## src/rtl/bcd2bin_pkg.sv

```systemverilog
// Shared types and digit constants for the sequential BCD-to-binary converter.
package bcd2bin_pkg;

    typedef enum logic [0:0] {
        IDLE  = 1'b0,
        SHIFT = 1'b1
    } state_t;

    localparam logic [3:0] BCD_MAX    = 4'd9;
    localparam logic [3:0] ADJ_THRESH = 4'd8;
    localparam logic [3:0] ADJ_VAL    = 4'd3;

    function automatic logic bcd_valid(input logic [3:0] digit);
        return (digit <= BCD_MAX);
    endfunction

endpackage

```

## src/rtl/bcd_digit_adj.sv

```systemverilog
// One digit-field correction cell of the reverse double-dabble step.
module bcd_digit_adj
    import bcd2bin_pkg::*;
(
    input  logic [3:0] i_digit,
    output logic [3:0] o_digit
);

    // Subtract 3 from fields that reached 8 after the right shift
    always_comb begin
        o_digit = i_digit;
        if (i_digit >= ADJ_THRESH) begin
            o_digit = i_digit - ADJ_VAL;
        end else begin
            o_digit = i_digit;
        end
    end

endmodule

```

## src/rtl/bcd2bin_seq.sv

```systemverilog
// Sequential BCD-to-binary converter: one shift-right-and-correct step per clock,
// start/busy/done handshake, invalid digits and oversize residues flagged via err.
module bcd2bin_seq
    import bcd2bin_pkg::*;
#(
    parameter int DIGITS = 3,
    parameter int BIN_W  = 10
) (
    input  logic                  clk,
    input  logic                  reset_n,
    input  logic                  start,
    input  logic [4*DIGITS-1:0]   bcd,
    output logic [BIN_W-1:0]      bin,
    output logic                  busy,
    output logic                  done,
    output logic                  err
);

    localparam int Z_W   = 4*DIGITS + BIN_W;
    localparam int CNT_W = $clog2(BIN_W + 1);
    localparam logic [CNT_W-1:0] LAST_STEP = CNT_W'(BIN_W - 1);
    localparam logic [CNT_W-1:0] CNT_ONE   = CNT_W'(1);
    localparam logic [CNT_W-1:0] CNT_ZERO  = CNT_W'(0);

    state_t             r_state, w_state_nxt;
    logic [Z_W-1:0]     r_z, w_z_nxt, w_z_shift, w_z_step;
    logic [CNT_W-1:0]   r_cnt, w_cnt_nxt;
    logic [BIN_W-1:0]   r_bin, w_bin_nxt;
    logic               r_busy, w_busy_nxt;
    logic               r_done, w_done_nxt;
    logic               r_err, w_err_nxt;
    logic               w_bcd_ok;
    logic               w_residue;

    assign w_z_shift = r_z >> 1;
    assign w_z_step[BIN_W-1:0] = w_z_shift[BIN_W-1:0];

    genvar g;
    generate
        for (g = 0; g < DIGITS; g++) begin : g_adj
            bcd_digit_adj u_adj (
                .i_digit (w_z_shift[BIN_W + 4*g +: 4]),
                .o_digit (w_z_step[BIN_W + 4*g +: 4])
            );
        end
    endgenerate

    // Any leftover digit content after the final step means BIN_W is too narrow
    assign w_residue = |w_z_step[Z_W-1:BIN_W];

    // Input digit validity across all fields
    always_comb begin
        w_bcd_ok = 1'b1;
        for (int i = 0; i < DIGITS; i++) begin
            w_bcd_ok = w_bcd_ok & bcd_valid(bcd[4*i +: 4]);
        end
    end

    // Next-state, datapath and output-register logic
    always_comb begin
        w_state_nxt = r_state;
        w_z_nxt     = r_z;
        w_cnt_nxt   = r_cnt;
        w_bin_nxt   = r_bin;
        w_err_nxt   = r_err;
        w_busy_nxt  = r_busy;
        w_done_nxt  = 1'b0;
        case (r_state)
            IDLE: begin
                if (start) begin
                    if (w_bcd_ok) begin
                        w_z_nxt     = {bcd, {BIN_W{1'b0}}};
                        w_cnt_nxt   = CNT_ZERO;
                        w_busy_nxt  = 1'b1;
                        w_state_nxt = SHIFT;
                    end else begin
                        w_bin_nxt  = {BIN_W{1'b0}};
                        w_err_nxt  = 1'b1;
                        w_done_nxt = 1'b1;
                    end
                end else begin
                    w_busy_nxt = 1'b0;
                end
            end
            SHIFT: begin
                w_z_nxt   = w_z_step;
                w_cnt_nxt = r_cnt + CNT_ONE;
                if (r_cnt == LAST_STEP) begin
                    w_bin_nxt   = w_residue ? {BIN_W{1'b0}} : w_z_step[BIN_W-1:0];
                    w_err_nxt   = w_residue;
                    w_done_nxt  = 1'b1;
                    w_busy_nxt  = 1'b0;
                    w_state_nxt = IDLE;
                end else begin
                    w_busy_nxt = 1'b1;
                end
            end
            default: begin
                w_state_nxt = IDLE;
                w_busy_nxt  = 1'b0;
            end
        endcase
    end

    // State and output registers with synchronous active-low reset
    always_ff @(posedge clk) begin
        if (!reset_n) begin
            r_state <= IDLE;
            r_z     <= {Z_W{1'b0}};
            r_cnt   <= CNT_ZERO;
            r_bin   <= {BIN_W{1'b0}};
            r_busy  <= 1'b0;
            r_done  <= 1'b0;
            r_err   <= 1'b0;
        end else begin
            r_state <= w_state_nxt;
            r_z     <= w_z_nxt;
            r_cnt   <= w_cnt_nxt;
            r_bin   <= w_bin_nxt;
            r_busy  <= w_busy_nxt;
            r_done  <= w_done_nxt;
            r_err   <= w_err_nxt;
        end
    end

    assign bin  = r_bin;
    assign busy = r_busy;
    assign done = r_done;
    assign err  = r_err;

endmodule

```

## config.mk

```make
export PLATFORM = ihp-sg13g2
export DESIGN_NAME = bcd2bin_seq
export DESIGN_NICKNAME = d
export VERILOG_FILES = /design/src/rtl/bcd2bin_pkg.sv /design/src/rtl/bcd_digit_adj.sv /design/src/rtl/bcd2bin_seq.sv
export SDC_FILE = /design/constraint.sdc
export NUM_CORES = 1
export LEC_CHECK = 0
export BUFFER_PORTS_ARGS = -buffer_cell sg13g2_buf_2
export CORE_MARGIN = 30
export CORE_UTILIZATION = 52
export CTS_CLUSTER_SIZE = 7
export DETAILED_ROUTE_END_ITERATION = 8
export PLACE_DENSITY = 0.78
export SLEW_MARGIN = 15
export SYNTH_ARGS = -nofsm -noshare
export SYNTH_HDL_FRONTEND = slang
export SYNTH_SLANG_ARGS = --single-unit
```

## constraint.sdc

```tcl
create_clock -name clk -period 1.2 [get_ports clk]
set_input_delay 0.24 -clock clk [delete_from_list [all_inputs] [get_ports clk]]
set_output_delay 0.24 -clock clk [all_outputs]
set_load 0.02 [all_outputs]
```

==> impl_metrics.env, run 1 <==
export IMPL_swShare=0.170
export IMPL_wl_um=6990
export IMPL_grt_use_metal2=0.121
export IMPL_die_x_um=145
export IMPL_design_area_um2=4580
export IMPL_cpLargestDelayFamily="simple AND/OR/NAND/NOR gates"
export IMPL_crit_chain="nor4_1 -> nand4_1 -> buf_8 -> buf_4 -> nor2_1 -> mux2_1"
export IMPL_drv_fanout=0
export IMPL_end_kind="flip-flop"
export IMPL_total_power_mw=2.65
export IMPL_die_h_um=145
export IMPL_initial_core_util=0.533
export IMPL_startpoint_type="flip-flop"
export IMPL_reg2reg_to="bin[5]$_SDFFE_PN0P_"
export IMPL_status="finished clean"
export IMPL_numPortBuffers=27
export IMPL_hp_start="bcd[11]"
export IMPL_final_nets=334
export IMPL_max_stage_delay_ns=0.22
export IMPL_via_per_inst=5.73
export IMPL_reg2reg_from="r_z[15]$_SDFFE_PN0P_"
export IMPL_max_vdd_ir_drop_mv=9.05
export IMPL_pin_count=28
export IMPL_grtUsageTotal=0.0468
export IMPL_cts_resized=0
export IMPL_cp_num_buf_inv=2
export IMPL_power_density_nw_per_um2=579
export IMPL_comb_power_share=0.097
export IMPL_syn_area_um2=3720
export IMPL_cts_hold_fix_buffers=0
export IMPL_antenna_left=0
export IMPL_finalCritPeriodShare=0.935
export IMPL_worstSetupPathType="flip-flop to flip-flop"
export IMPL_critPathSlowestCell="dfrbpq_1"
export IMPL_postCtsSetupRepairBufs=0
export IMPL_clkTransAtPathRegs_ns=0.04
export IMPL_maxSlewHeadroom=0.918
export IMPL_clockRootBuffer="buf_4"
export IMPL_p_int_mw=2.20
export IMPL_hold_viol=0
export IMPL_rsz0062_at_grt="no"
export IMPL_finalMaxSlewViolations=0
export IMPL_rows=22
export IMPL_grt_overflow=0
export IMPL_r2r_cells=6
export IMPL_vias=1823
export IMPL_fmaxAchievable_mhz=891
export IMPL_cp_arrival_ns=1.23
export IMPL_ys_ff_latch=39
export IMPL_cts_buffers=9
export IMPL_place_area_um2=4440
export IMPL_fillers=382
export IMPL_grtUsagemetal4=0.000634
export IMPL_p_seq_frac=0.690
export IMPL_skew_ns=0.00706
export IMPL_cp_max_fo=7
export IMPL_p_leak_nw=167
export IMPL_drv_cap=0
export IMPL_wire_per_inst_um=22.0
export IMPL_setup_viol=0
export IMPL_clkPwrFrac=0.213
export IMPL_postLayoutCoreUtil=0.655
export IMPL_ys_warn_count=1
export IMPL_crit_required_ns=1.31
export IMPL_place_congestion=0.497
export IMPL_net_switching_power_mw=0.450
export IMPL_insertion_delay_ns=0.22
export IMPL_dr_pass1_iters=4
export IMPL_cts_buffer_depth=2
export IMPL_fin_crit_ns=1.12
export IMPL_route_detailed_drc=0
export IMPL_antenna_found_initial=0
export IMPL_cts_tree="done"
export IMPL_cts_sinks=39
export IMPL_die_area_um2=20900
export IMPL_drive_gt1_frac=0.142
export IMPL_first_global_vias=1839
export IMPL_grt_first_pass_wirelength_um=11300
export IMPL_synth_seq_area_share=0.513
export IMPL_cts_max_level=3
export IMPL_hp_class="primary input to flip-flop"
export IMPL_yosysUniqueCellTypes=26
export IMPL_place_hpwl_um=5490
export IMPL_busiest_layer="Metal2"
export IMPL_antenna_cells=0
export IMPL_tap_cells=0
export IMPL_syn2layout_area_growth_pct=22.9
export IMPL_metal3_usage=0.0711
export IMPL_worstHoldEndpoint="r_z[21]$_SDFFE_PN0P_"
export IMPL_tightest_slew_ns=0.206
export IMPL_drtIter0Drc=149
export IMPL_grt_start_max_net_pins=9
export IMPL_core_um2=6990
export IMPL_syn_avg_cell_area_um2=16.6
export IMPL_syn_inst=224
export IMPL_rrSetupSlack_ns=0.08
export IMPL_holdPathStages=3
-- how the worst max path moves through the flow --
stage                           endpoint  cells past startpoint                  from  slack [ns]
finish               bin[5]$_SDFFE_PN0P_                      6  r_z[15]$_SDFFE_PN0P_        0.08
global route         bin[5]$_SDFFE_PN0P_                      6  r_z[15]$_SDFFE_PN0P_       0.008
CTS                  bin[5]$_SDFFE_PN0P_                      6  r_z[15]$_SDFFE_PN0P_        0.06
detailed placement  r_z[10]$_SDFFE_PN0P_                      8                bcd[1]       -0.06
global placement    r_z[15]$_SDFFE_PN0P_                      7                bcd[1]       -0.01
floorplan            bin[1]$_SDFFE_PN0P_                      5                bcd[1]      -0.002
-- cell type report --
cell class                 instances  area [um^2]  area share
clock inverter                     1         5.44     0.00119
multi-input combinational        163         1650       0.360
tie                               39          283      0.0619
clock buffer                       9          131      0.0285
sequential                        39         1910       0.418
inverter                           6         32.7     0.00714
timing repair buffer              61          566       0.124
-- placed cells by master, fill, tap and decap left out --
master,Yosys,routed
tiehi,1,39
mux2_2,1,1
buf_2,0,29
nand2_1,17,17
nand2b_1,5,5
nor4_1,4,4
xnor2_1,3,3
nand3_1,20,20
a22oi_1,3,3
and4_1,3,3
and2_1,14,14
buf_4,0,12
a221oi_1,5,5
nand4_1,7,7
o21ai_1,15,15
buf_8,1,3
inv_1,6,7
dfrbpq_1,39,39
nor2_1,19,19
xor2_1,2,2
and3_1,2,2
a21oi_1,11,11
a21o_1,1,1
nand3b_1,2,2
mux2_1,12,12
buf_1,14,26
nor3_1,9,9
nor2b_1,8,8
-- synthesized netlist by cell type, drive strengths merged --
library cell	n	area share
a21o	1	0.0034
nand2	17	0.033
nand2b	5	0.012
and2	14	0.034
nand3b	2	0.0068
and3	2	0.0068
buf	15	0.034
a21oi	11	0.027
mux2	13	0.064
dfrbpq	39	0.51
nor2b	8	0.019
nor4	4	0.012
nand4	7	0.020
a22oi	3	0.0087
nand3	20	0.049
and4	3	0.012
xnor2	3	0.012
nor3	9	0.022
o21ai	15	0.037
a221oi	5	0.019
nor2	19	0.037
xor2	2	0.0078
tiehi	1	0.0019
inv	6	0.0088
-- power by group through the flow --
stage / Combinational, mW / Clock (mW) / Sequential [mW]
global placement: 0.249 / 0 / 1.85
floorplan: 0.153 / 0 / 1.85
finish: 0.258 / 0.564 / 1.83
detailed placement: 0.254 / 0 / 1.85
global route: 0.282 / 0.620 / 1.83
CTS: 0.255 / 0.576 / 1.83
-- through the flow --
| stage | TNS [ns] | setup WS (ns) | hold WS, ns | std cells |
|---|---|---|---|---|
| 2_1_floorplan | -0.0185 | -0.00207 | 0.267 | 262 |
| 6_report | 0 | 0.0774 | 0.195 | 318 |
| 3_3_place_gp | -0.0187 | -0.0110 | 0.270 | 308 |
| 3_5_place_dp | -0.204 | -0.0573 | 0.275 | 308 |
| 5_1_grt | 0 | 0.00783 | 0.181 | 318 |
| 4_1_cts | 0 | 0.0554 | 0.186 | 318 |
-- per-layer routing --
| metal | part of all wire | wire length, um |
|---|---|---|
| Metal3 | 0.44 | 3090 |
| Metal2 | 0.52 | 3610 |
| Metal4 | 0.042 | 296 |
| Metal5 | 0.00029 | 2 |
-- logic make-up after synthesis --
family | Yosys count | share of synthesized area
buf+inv | 21 | 0.0424
xor+xnor | 5 | 0.0195
compound gates | 35 | 0.0950
other cells | 1 | 0.00195
simple gates | 110 | 0.264
mux | 13 | 0.0638
flops | 39 | 0.513
-- tightest hold or removal path, cell delays in order --
cell	delay (ns)
buf_2	0.06
nand2_1	0.03
a21oi_1	0.05
-- sequential cells by signal, indices dropped and copies added (netlist names) --
name	flops
bin	10
r_cnt	4
busy	1
r_z	21
r_state	1
done	1
err	1
Note: power is estimated with default switching activity, not from simulation.
==> run 2, diff against run 1 <==
--- a/config.mk
+++ b/config.mk
@@ -6,10 +6,12 @@
 export NUM_CORES = 1
 export LEC_CHECK = 0
 export BUFFER_PORTS_ARGS = -buffer_cell sg13g2_buf_2
+export CORE_ASPECT_RATIO = 1.2
 export CORE_MARGIN = 30
 export CORE_UTILIZATION = 52
 export CTS_CLUSTER_SIZE = 7
 export DETAILED_ROUTE_END_ITERATION = 8
+export GPL_ROUTABILITY_DRIVEN = 0
 export PLACE_DENSITY = 0.78
 export SLEW_MARGIN = 15
 export SYNTH_ARGS = -nofsm -noshare
==> constraint.sdc (replaced) <==
create_clock -name clk -period 1.2 [get_ports clk]
set_input_delay 0.24 -clock clk [delete_from_list [all_inputs] [get_ports clk]]
set_output_delay 0.24 -clock clk [all_outputs]
set_load 0.05 [all_outputs]
==> run 2 against run 1 <==
Compared with the run above:
- non-clock buffer count is 4 higher
- clock-buffer cell count is the same
- sequential cell count is the same
- total power is 0.48% higher
- clock power about the same
- die area is 0.20% higher
- final cell count rose by 1.3%
- critical path depth stayed put
- sequential power about the same
- global-route usage hardly changed
- largest cell class unchanged
==> impl_metrics.env, run 2 (same netlist as run 1, synthesis figures left out) <==
export IMPL_tightest_slew_ns=0.185
export IMPL_crit_required_ns=1.31
export IMPL_die_area_um2=21000
export IMPL_grt_start_max_net_pins=9
export IMPL_dr_pass1_iters=4
export IMPL_crit_chain="nor4_2 -> nand4_1 -> buf_4 -> buf_1 -> nor2_1 -> mux2_1"
export IMPL_die_x_um=137
export IMPL_critPathSlowestCell="dfrbpq_1"
export IMPL_wl_um=7020
export IMPL_drtIter0Drc=104
export IMPL_max_stage_delay_ns=0.22
export IMPL_cp_num_buf_inv=2
export IMPL_route_detailed_drc=0
export IMPL_drv_fanout=0
export IMPL_drv_cap=0
export IMPL_core_um2=6970
export IMPL_top_register="r_z"
export IMPL_clkTransAtPathRegs_ns=0.04
export IMPL_fin_crit_ns=1.11
export IMPL_final_cell_mix="dfrbpq_1 (39), tiehi (39), buf_2 (33)"
export IMPL_cp_max_fo=8
export IMPL_antenna_found_initial=0
export IMPL_p_int_mw=2.20
export IMPL_clkPwrFrac=0.213
export IMPL_syn2layout_area_growth_pct=23.3
export IMPL_net_switching_power_mw=0.465
export IMPL_p_leak_nw=167
export IMPL_skew_ns=0.00431
export IMPL_maxSlewHeadroom=0.926
export IMPL_place_ws_ns=-0.0790
export IMPL_grtUsageTotal=0.0465
export IMPL_pin_count=28
export IMPL_max_vdd_ir_drop_mv=4.32
export IMPL_design_area_um2=4590
export IMPL_cpLargestDelayFamily="simple AND/OR/NAND/NOR gates"
export IMPL_cts_sinks=39
export IMPL_cts_tree="done"
export IMPL_status="finished clean"
export IMPL_wire_per_inst_um=21.8
export IMPL_rows=24
export IMPL_cts_buffer_depth=2
export IMPL_grt_first_pass_wirelength_um=11100
export IMPL_fillers=371
export IMPL_cp_arrival_ns=1.22
export IMPL_power_density_nw_per_um2=580
export IMPL_numPortBuffers=27
export IMPL_end_kind="flip-flop"
export IMPL_cts_buffers=9
export IMPL_swShare=0.175
export IMPL_startpoint_type="flip-flop"
export IMPL_multi_input_area_um2=1670
export IMPL_rsz0062_at_grt="no"
export IMPL_clockRootBuffer="buf_4"
export IMPL_die_h_um=153
export IMPL_place_hpwl_um=5610
export IMPL_total_power_mw=2.66
export IMPL_cts_max_level=3
export IMPL_p_seq_frac=0.686
export IMPL_place_area_um2=4440
export IMPL_finalMaxSlewViolations=0
export IMPL_comb_power_share=0.101
export IMPL_setup_viol=0
export IMPL_vias=1760
export IMPL_worstSetupPathType="flip-flop to flip-flop"
export IMPL_largest_reg_flops=21
export IMPL_insertion_delay_ns=0.23
export IMPL_regArea_um2=1910
export IMPL_hp_class="primary input to flip-flop"
export IMPL_first_global_vias=1787
export IMPL_hold_viol=0
export IMPL_cts_hold_fix_buffers=0
export IMPL_final_nets=338
export IMPL_grt_overflow=0
export IMPL_initial_core_util=0.534
export IMPL_finalCritPeriodShare=0.929
export IMPL_antenna_cells=0
export IMPL_postLayoutCoreUtil=0.659
export IMPL_via_per_inst=5.47
export IMPL_drive_gt1_frac=0.149
export IMPL_tap_cells=0
export IMPL_fmaxAchievable_mhz=897
export IMPL_worst_slack_ns=0.0856
export IMPL_antenna_left=0
-- run 2: worst reg2reg max path, stage delays in order, from the launching register on --
cell	delay (ns)
dfrbpq_1	0.22
nor4_2	0.19
nand4_1	0.17
buf_4	0.14
buf_1	0.11
nor2_1	0.07
mux2_1	0.11
-- run 2: per-stage QoR --
stage	instances	TNS (ns)	hold WS [ns]
finish	322	0	0.198
global route	322	0	0.195
global placement	312	-0.589	0.277
CTS	322	0	0.192
floorplan	262	-0.0185	0.267
detailed placement	312	-1.08	0.282
-- run 2: worst paths after layout --
path                                            from              endpoint  slack (ns)  cells past startpoint
worst max register to register  r_z[13]$_SDFFE_PN0P_   bin[0]$_SDFFE_PN0P_        0.09                      6
worst max-delay path            r_z[13]$_SDFFE_PN0P_   bin[0]$_SDFFE_PN0P_        0.09                      6
worst min-delay path                         bcd[11]  r_z[21]$_SDFFE_PN0P_        0.20                      3
worst min register to register   r_z[5]$_SDFFE_PN0P_   r_z[4]$_SDFFE_PN0P_        0.29                      2
-- run 2: metal layers --
layer	global-route usage	wire length, um
Metal2	0.126	4050
Metal3	0.0673	2790
Metal4	0	177
Metal5	0	0
-- run 2: timing repair --
action	4_1_cts	5_1_grt
setup buffers	0	0
endpoints found under the setup margin	1	1
pin swaps	0	0
resized for setup	1	1
-- run 2: area by class of cell --
| cell class | instances | share of cell area |
|---|---|---|
| tie cells | 39 | 0.0617 |
| inverters | 6 | 0.00711 |
| repair buffers | 65 | 0.123 |
| clock buffers | 9 | 0.0285 |
| clock inverters | 1 | 0.00119 |
| multi-input cells | 163 | 0.363 |
| flip-flops and latches | 39 | 0.416 |
-- run 2: power by group through the flow --
stage / Combinational (mW) / Sequential, mW / Clock (mW)
floorplan: 0.153 / 1.86 / 0
global placement: 0.258 / 1.85 / 0
detailed placement: 0.263 / 1.85 / 0
CTS: 0.266 / 1.83 / 0.584
global route: 0.295 / 1.83 / 0.632
finish: 0.269 / 1.83 / 0.567
==> run 3, diff against run 2 <==
--- a/config.mk
+++ b/config.mk
@@ -13,7 +13,6 @@
 export DETAILED_ROUTE_END_ITERATION = 8
 export GPL_ROUTABILITY_DRIVEN = 0
 export PLACE_DENSITY = 0.78
-export SLEW_MARGIN = 15
 export SYNTH_ARGS = -nofsm -noshare
 export SYNTH_HDL_FRONTEND = slang
 export SYNTH_SLANG_ARGS = --single-unit
==> constraint.sdc (replaced) <==
create_clock -name clk -period 0.9 [get_ports clk]
set_input_delay 0.18 -clock clk [delete_from_list [all_inputs] [get_ports clk]]
set_output_delay 0.18 -clock clk [all_outputs]
set_load 0.05 [all_outputs]
==> run 3 against run 2 <==
Compared with the run above:
- the run now ends with setup timing unresolved
- largest cell class unchanged
- wire length increased by 25%
- clock power increased by 33%
- register-to-register slack got worse by 0.23 ns
- first-iteration DRC count increased by 39%
- clock-buffer cell count unchanged
- non-clock buffer count increased by 51
- largest power group unchanged
==> impl_metrics.env, run 3 (same netlist as run 1, synthesis figures left out) <==
export IMPL_status="finished with violations"
export IMPL_violations="setup timing"
export IMPL_cts_tree="done"
export IMPL_numPortBuffers=27
export IMPL_tap_cells=0
export IMPL_insertion_delay_ns=0.23
export IMPL_antenna_found_initial=0
export IMPL_clkTransAtPathRegs_ns=0.04
export IMPL_initial_core_util=0.534
export IMPL_cp_depth=6
export IMPL_crit_path_end="bin[8]$_SDFFE_PN0P_"
export IMPL_grtUsageTotal=0.0546
export IMPL_fin_crit_ns=1.04
export IMPL_die_h_um=153
export IMPL_hold_ws_ns=0.201
export IMPL_clockRootBuffer="buf_4"
export IMPL_dr_pass1_iters=4
export IMPL_route_detailed_drc=0
export IMPL_place_area_um2=4750
export IMPL_cts_buffers=9
export IMPL_pin_count=28
export IMPL_skew_ns=0.00687
export IMPL_fillers=274
export IMPL_place_hpwl_um=5970
export IMPL_p_leak_nw=136
export IMPL_end_kind="flip-flop"
export IMPL_cp_arrival_ns=1.15
export IMPL_reg2reg_from="r_z[16]$_SDFFE_PN0P_"
export IMPL_place_ws_ns=-0.316
export IMPL_antenna_left=0
export IMPL_cts_buffer_depth=2
export IMPL_hold_viol=0
export IMPL_worst_slack_ns=-0.140
export IMPL_power_density_nw_per_um2=679
export IMPL_worstSetupPathType="flip-flop to flip-flop"
export IMPL_reg2reg_to="bin[8]$_SDFFE_PN0P_"
export IMPL_drt_metal2_wl_um=5090
export IMPL_vias=2111
export IMPL_cts_sinks=39
export IMPL_tightest_slew_ns=0.184
export IMPL_largest_reg_flops=21
export IMPL_critPathSlowestCell="dfrbpq_1"
export IMPL_drv_fanout=0
export IMPL_finalMaxSlewViolations=0
export IMPL_setup_viol=32
export IMPL_die_x_um=137
export IMPL_drtIter0Drc=145
export IMPL_grt_start_max_net_pins=9
export IMPL_cp_startpoint="r_z[16]$_SDFFE_PN0P_"
export IMPL_drv_cap=0
export IMPL_rrSetupSlack_ns=-0.14
export IMPL_hp_class="primary input to flip-flop"
export IMPL_finalCritPeriodShare=1.16
export IMPL_cp_num_buf_inv=2
export IMPL_route_metal4_wl_um=436
export IMPL_total_power_mw=3.75
export IMPL_final_nets=389
export IMPL_wire_per_inst_um=23.6
export IMPL_final_cell_mix="buf_1 (57), tiehi (39), buf_2 (37)"
export IMPL_die_area_um2=21000
export IMPL_cp_max_fo=4
export IMPL_crit_required_ns=1.01
export IMPL_r2r_cells=6
export IMPL_maxSlewHeadroom=0.927
export IMPL_max_stage_delay_ns=0.19
export IMPL_crit_chain="nor4_2 -> nand4_1 -> buf_4 -> buf_1 -> nor2_2 -> mux2_1"
export IMPL_core_um2=6970
export IMPL_cpLargestDelayFamily="simple AND/OR/NAND/NOR gates"
export IMPL_grt_first_pass_wirelength_um=13000
export IMPL_rows=24
export IMPL_fmaxAchievable_mhz=961
export IMPL_antenna_cells=0
export IMPL_mostFrequentLayoutCell="buf_1"
export IMPL_via_per_inst=5.66
export IMPL_design_area_um2=5520
export IMPL_first_global_vias=2039
export IMPL_grt_overflow=0
export IMPL_drive_gt1_frac=0.284
export IMPL_wl_um=8800
export IMPL_metal3_wirelength_um=3270
export IMPL_setup_tns_ns=-2.17
export IMPL_syn2layout_area_growth_pct=48.1
export IMPL_max_vdd_ir_drop_mv=6.01
export IMPL_rsz0062_at_grt="yes"
export IMPL_startpoint_type="flip-flop"
export IMPL_cts_max_level=3
export IMPL_top_register="r_z"
run 3: cell types whose count changed in the layout (fill, tap and decap cells not counted), moves of 4 or more:
cell / change
buf_8: +16
a21oi_1: -4
nor2_1: -11
nor3_1: -4
nor3_2: +4
nand2_2: +5
nor2_2: +11
buf_1: +28
buf_2: +4
nand2_1: -5
a21oi_2: +4
run 3: power breakdown:
part	internal (mW)	switching [mW]	total (mW)
Sequential	2.41	0.0212	2.43
Clock	0.369	0.385	0.754
Combinational	0.286	0.274	0.561
run 3: final cells by class:
cell class	count	area [um^2]	area share
clock buffer	9	131	0.0237
clock inverter	1	5.44	0.000987
inverter	6	45.4	0.00822
multi-input combinational	163	1820	0.330
sequential	39	1920	0.347
tie	39	283	0.0513
timing repair buffer	116	1320	0.238
run 3: how the worst min path moves through the flow:
stage                   startpoint              endpoint  slack (ns)  cells past startpoint
3_3_place_gp   r_z[5]$_SDFFE_PN0P_   r_z[4]$_SDFFE_PN0P_        0.28                      2
6_report                   bcd[11]  r_z[21]$_SDFFE_PN0P_        0.20                      4
5_1_grt                     bcd[0]  r_z[10]$_SDFFE_PN0P_        0.18                      3
3_5_place_dp   r_z[5]$_SDFFE_PN0P_   r_z[4]$_SDFFE_PN0P_        0.28                      2
4_1_cts                     bcd[0]  r_z[10]$_SDFFE_PN0P_        0.18                      3
2_1_floorplan  r_z[2]$_SDFFE_PN0P_   r_z[1]$_SDFFE_PN0P_        0.27                      2
run 3: timing repair:
action,CTS,global route
hold endpoints to repair,0,0
hold buffers,0,0
pin swaps,29,23
setup buffers,14,11
gates resized for setup,49,29
setup endpoints to repair,39,39
run 3: worst register-to-register path, stage by stage (launching register included):
cell and delay, ns:
dfrbpq_1 0.19, nor4_2 0.19, nand4_1 0.17, buf_4 0.14, buf_1 0.08, nor2_2 0.05
mux2_1 0.11
run 3: metal layers:
| layer | share of wire | up-vias | track usage |
|---|---|---|---|
| Metal5 | 0 | - | 0 |
| Metal4 | 0.050 | 0 | 0.00107 |
| Metal3 | 0.37 | 90 | 0.0742 |
| Metal2 | 0.58 | 938 | 0.153 |
| Metal1 | - | 1083 | - |
run 3: through the flow:
step                 util  instances
global placement    0.682        343
CTS                 0.766        366
floorplan               -        262
finish              0.792        373
global route        0.792        373
detailed placement  0.682        343
